===== src/rtl/uart_tx_serializer.sv =====
// Framed UART transmitter: valid/ready word in, start/data/[parity]/stop bits out on a registered tx line.
// Optional even-parity bit is compiled in when UART_TX_PARITY_EN is defined.
module uart_tx_serializer #(
    parameter int DATA_WIDTH   = 8,
    parameter int CLKS_PER_BIT = 16,
    parameter int STOP_BITS    = 1,
    parameter int LSB_FIRST    = 1
) (
    input  logic                  clk,
    input  logic                  reset,
    input  logic [DATA_WIDTH-1:0] tx_data,
    input  logic                  tx_valid,
    output logic                  tx_ready,
    output logic                  tx,
    output logic                  busy,
    output logic                  tx_done
);

    localparam int CNT_W = $clog2(CLKS_PER_BIT);
    localparam int BIT_W = $clog2(DATA_WIDTH);

    typedef enum logic [2:0] {
        S_IDLE,
        S_START,
        S_DATA,
`ifdef UART_TX_PARITY_EN
        S_PARITY,
`endif
        S_STOP
    } state_t;

    state_t                  r_state;
    logic [CNT_W-1:0]        r_cnt;
    logic [BIT_W-1:0]        r_bit;
    logic [DATA_WIDTH-1:0]   r_shift;
    logic                    r_tx;
    logic                    r_done;

    state_t                  w_state_nxt;
    logic [CNT_W-1:0]        w_cnt_nxt;
    logic [BIT_W-1:0]        w_bit_nxt;
    logic [BIT_W-1:0]        w_idx;
    logic                    w_load;
    logic                    w_done_nxt;
    logic                    w_tx_nxt;
    logic                    w_cnt_last;

    assign w_cnt_last = (r_cnt == CNT_W'(CLKS_PER_BIT - 1));
    assign w_load     = (r_state == S_IDLE) && tx_valid;

    always_comb begin
        w_state_nxt = r_state;
        w_cnt_nxt   = w_cnt_last ? '0 : r_cnt + CNT_W'(1);
        w_bit_nxt   = r_bit;
        w_done_nxt  = 1'b0;
        case (r_state)
            S_IDLE: begin
                w_cnt_nxt = '0;
                w_bit_nxt = '0;
                if (tx_valid)
                    w_state_nxt = S_START;
            end
            S_START: begin
                if (w_cnt_last) begin
                    w_state_nxt = S_DATA;
                    w_bit_nxt   = '0;
                end
            end
            S_DATA: begin
                if (w_cnt_last) begin
                    if (r_bit == BIT_W'(DATA_WIDTH - 1)) begin
                        w_bit_nxt = '0;
`ifdef UART_TX_PARITY_EN
                        w_state_nxt = S_PARITY;
`else
                        w_state_nxt = S_STOP;
`endif
                    end else begin
                        w_bit_nxt = r_bit + BIT_W'(1);
                    end
                end
            end
`ifdef UART_TX_PARITY_EN
            S_PARITY: begin
                if (w_cnt_last) begin
                    w_state_nxt = S_STOP;
                    w_bit_nxt   = '0;
                end
            end
`endif
            // r_bit doubles as the stop-bit index here
            S_STOP: begin
                if (w_cnt_last) begin
                    if (r_bit == BIT_W'(STOP_BITS - 1)) begin
                        w_state_nxt = S_IDLE;
                        w_bit_nxt   = '0;
                        w_done_nxt  = 1'b1;
                    end else begin
                        w_bit_nxt = r_bit + BIT_W'(1);
                    end
                end
            end
            default: begin
                w_state_nxt = S_IDLE;
                w_cnt_nxt   = '0;
                w_bit_nxt   = '0;
            end
        endcase
    end

    // Line level is derived from the next state so tx leaves a flop aligned with the state change.
    assign w_idx = (LSB_FIRST != 0) ? w_bit_nxt : BIT_W'(DATA_WIDTH - 1) - w_bit_nxt;

    always_comb begin
        w_tx_nxt = 1'b1;
        case (w_state_nxt)
            S_START:  w_tx_nxt = 1'b0;
            S_DATA:   w_tx_nxt = r_shift[w_idx];
`ifdef UART_TX_PARITY_EN
            S_PARITY: w_tx_nxt = ^r_shift;
`endif
            default:  w_tx_nxt = 1'b1;
        endcase
    end

    always_ff @(posedge clk) begin
        if (reset) begin
            r_state <= S_IDLE;
            r_cnt   <= '0;
            r_bit   <= '0;
            r_shift <= '0;
            r_tx    <= 1'b1;
            r_done  <= 1'b0;
        end else begin
            r_state <= w_state_nxt;
            r_cnt   <= w_cnt_nxt;
            r_bit   <= w_bit_nxt;
            if (w_load)
                r_shift <= tx_data;
            r_tx    <= w_tx_nxt;
            r_done  <= w_done_nxt;
        end
    end

    assign tx_ready = (r_state == S_IDLE) && !reset;
    assign busy     = (r_state != S_IDLE);
    assign tx       = r_tx;
    assign tx_done  = r_done;

endmodule


===== config.mk =====
export PLATFORM = ihp-sg13g2
export DESIGN_NAME = uart_tx_serializer
export DESIGN_NICKNAME = d
export VERILOG_FILES = /design/src/rtl/uart_tx_serializer.sv
export SDC_FILE = /design/constraint.sdc
export NUM_CORES = 1
export LEC_CHECK = 0
export ABC_AREA = 1
export BUFFER_PORTS_ARGS = -buffer_cell sg13g2_buf_4
export CAP_MARGIN = 15
export CORE_MARGIN = 22
export CORE_UTILIZATION = 35
export CTS_CLUSTER_DIAMETER = 60
export DETAILED_ROUTE_END_ITERATION = 7
export GPL_TIMING_DRIVEN = 0
export PLACE_DENSITY = 0.58
export REMOVE_ABC_BUFFERS = 1
export SYNTH_ARGS = -nofsm -noshare
export SYNTH_HDL_FRONTEND = slang
export SYNTH_SLANG_ARGS = --single-unit

===== constraint.sdc =====
create_clock -name clk -period 1.2 [get_ports clk]
set_input_delay 0.18 -clock clk [delete_from_list [all_inputs] [get_ports clk]]
set_output_delay 0.18 -clock clk [all_outputs]
set_load 0.02 [all_outputs]

==> flow_summary.json <==
{
  "finalSetupViolCount": 0,
  "syn2layout_area_growth_pct": 32.7,
  "arrival_ns": 1.24,
  "synth_cells": 129,
  "drc": 0,
  "gp_congestion": 0.494,
  "cts_root_buf": "buf_4",
  "min_period_ns": 1.17,
  "drtIter0Drc": 51,
  "path_buf_inv": 1,
  "ys_types": 20,
  "die_h_um": 116,
  "wl_metal2_um": 1690,
  "slowest_delay_ns": 0.20,
  "hold_class": "in2reg",
  "wl_per_cell_um": 17.3,
  "dieWidth_um": 116,
  "required_ns": 1.27,
  "finalNetCount": 195,
  "viasPerCell": 5.03,
  "gr-usage-all-layers_pct": 3.59,
  "crit_path_cell_trace": "nand2_2 -> nor3_2 -> buf_8 -> nand3_1 -> nand2_2 -> nand2_2 -> nand2_2 -> nand3_1 -> nand3_1 -> nand3_1 -> nand2_1",
  "fin_skew_ns": 0.00577,
  "slew_violations": 0,
  "cp_top_family": "simple AND/OR/NAND/NOR gates",
  "finalHoldViolCount": 0,
  "path_clk_slew_ns": 0.04,
  "cts_buffer_depth": 2,
  "status": "completed",
  "num_vias": 920,
  "wl_metal4_um": 178,
  "ios": 15,
  "rows": 18,
  "finish.utilization_pct": 49.3,
  "wirelength_um": 3170,
  "ys_seq_area_share_pct": 51.1,
  "cts_tree": "built",
  "fanout_violations": 0,
  "cts_max_level": 2,
  "grt_max_degree": 9,
  "relSlewSlack_pct": 92.4,
  "antenna_found_initial": 0,
  "worst_pin_slew_ns": 0.192,
  "nWellTaps": 0,
  "cts_made_buffers": 5,
  "crit_type": "reg2reg",
  "p_leak_uw": 0.166,
  "rsz0062_at_grt": "true",
  "port_buffers": 14,
  "timing.fmax_mhz": 854,
  "ant_nets": 0,
  "die-area_um2": 13500,
  "grt_pass1_vias": 955,
  "min_period_over_period_pct": 97.6,
  "grt_pass1_wl_um": 5350,
  "synth_top_area_cell": "dfrbpq_1",
  "worst_slack_ns": 0.0286,
  "cpMaxStageDelayCell": "dfrbpq_2",
  "yosys-top-cells-area": "dfrbpq_1 51%, inv_1 7.8%, a21oi_1 6.5%",
  "yosys_warnings": 1,
  "cts.sinks": 19,
  "top_layer": "Metal4",
  "maxCapViolCount": 0,
  "cp_max_fo": 5,
  "n_antenna_cell": 0,
  "p_per_area_nw_per_um2": 540,
  "peakVddDrop_uv": 4650,
  "end_kind": "flop",
  "startpoint_type": "flop",
  "layout-drive-gt1-share_pct": 22.4,
  "dp_hpwl_um": 2320,
  "insertion_delay_ns": 0.19,
  "wl_metal3_um": 1300,
  "post-place-ws_ns": -0.0678,
  "initial_core_util_pct": 37.1,
  "yosys.area.top_type_share_pct": 51.1,
  "dr.pass1.iters": 4,
  "yosys_register_bits": 19,
  "synth.cell_area_um2": 1820,
  "fp.coreArea_um2": 4900,
  "syn_area_per_cell_um2": 14.1,
  "grt.overflow.total": 0
}
[where the power goes]
part / switching (uW) / internal [uW] / total [uW]
sequential: 6.89 / 890 / 897
combinational: 62.8 / 47.2 / 110
clock: 142 / 155 / 298
[metal layers]
layer / up-vias / global-route usage [%]
Metal3: 31 / 5.44
Metal5: - / 0
Metal2: 379 / 8.85
Metal1: 510 / -
Metal4: 0 / 0.592
[layout by cell type, fill, tap and decap left out, types with 3 or more instances in the layout]
cell type  count
a21oi_1       13
buf_1         15
buf_4         19
dfrbpq_1      16
dfrbpq_2       3
inv_1         26
nand2_1       12
nand2_2        7
nand3_1       13
nor2_1        13
nor3_1         3
nor3_2         4
o21ai_1        8
tiehi         19
[sequential cells by signal, indices dropped and copies added, names as in the netlist]
| name | count |
|---|---|
| r_bit | 3 |
| r_cnt | 4 |
| r_shift | 8 |
| r_state | 2 |
| tx | 1 |
| tx_done | 1 |
[stage by stage]
stage	hold WS [ns]	instance area, um^2	std cells	power [uW]	setup TNS [ns]
6_report	0.198	2410	183	1310	0
5_1_grt	0.194	2410	183	1360	-0.0793
4_1_cts	0.194	2360	180	1310	0
3_5_place_dp	0.277	2180	164	1010	-0.0678
3_3_place_gp	0.273	2140	159	1010	-0.0596
2_1_floorplan	0.233	1940	145	963	0
[worst paths after layout]
path              start         end  slack (ns)  cells past startpoint
min          tx_data[0]  r_shift[0]        0.20                      3
min reg2reg  r_shift[0]  r_shift[0]        0.30                      2
max reg2reg    r_cnt[1]          tx        0.03                     11
max            r_cnt[1]          tx        0.03                     11
[cell families (layout without fill, tap and decap cells)]
group / count (synthesis) / count (layout) / synth area share (%)
simple gates: 57 / 57 / 27.4
buf+inv: 29 / 65 / 8.97
compound gates: 22 / 22 / 11.3
flops: 19 / 19 / 51.1
other cells: 1 / 19 / 0.399
xor+xnor: 1 / 1 / 0.798
[layout make-up]
| cell class | count | area (um^2) |
|---|---|---|
| clock inverters | 1 | 5.44 |
| multi-input cells | 80 | 744 |
| tie cells | 19 | 138 |
| repair buffers | 32 | 368 |
| clock buffers | 5 | 72.6 |
| flip-flops and latches | 19 | 936 |
| fillers | 298 | 2480 |
| inverters | 27 | 151 |
[cell usage after synthesis, drive strengths merged]
cell type and n:
tiehi 1, nor2b 2, inv 27, nand3 13, o21ai 8, nand3b 1
nand2 19, nor2 14, dfrbpq 19, nor3 7, xnor2 1, a21oi 14
nor4 1, buf 2
[worst reg2reg max path: cells and delay by family, from the launching register on]
kind                   cells  stage delay (ns)
buffers and inverters      1             0.12
flip-flops                 1             0.20
AND/OR/NAND/NOR           10             0.74
[what timing repair did]
item,in CTS,in global routing
pin swaps,1,6
resized for setup,4,9
hold buffers,0,0
setup buffers,10,4
endpoints found under the setup margin,1,2
Note: power is estimated with default switching activity, not from simulation.
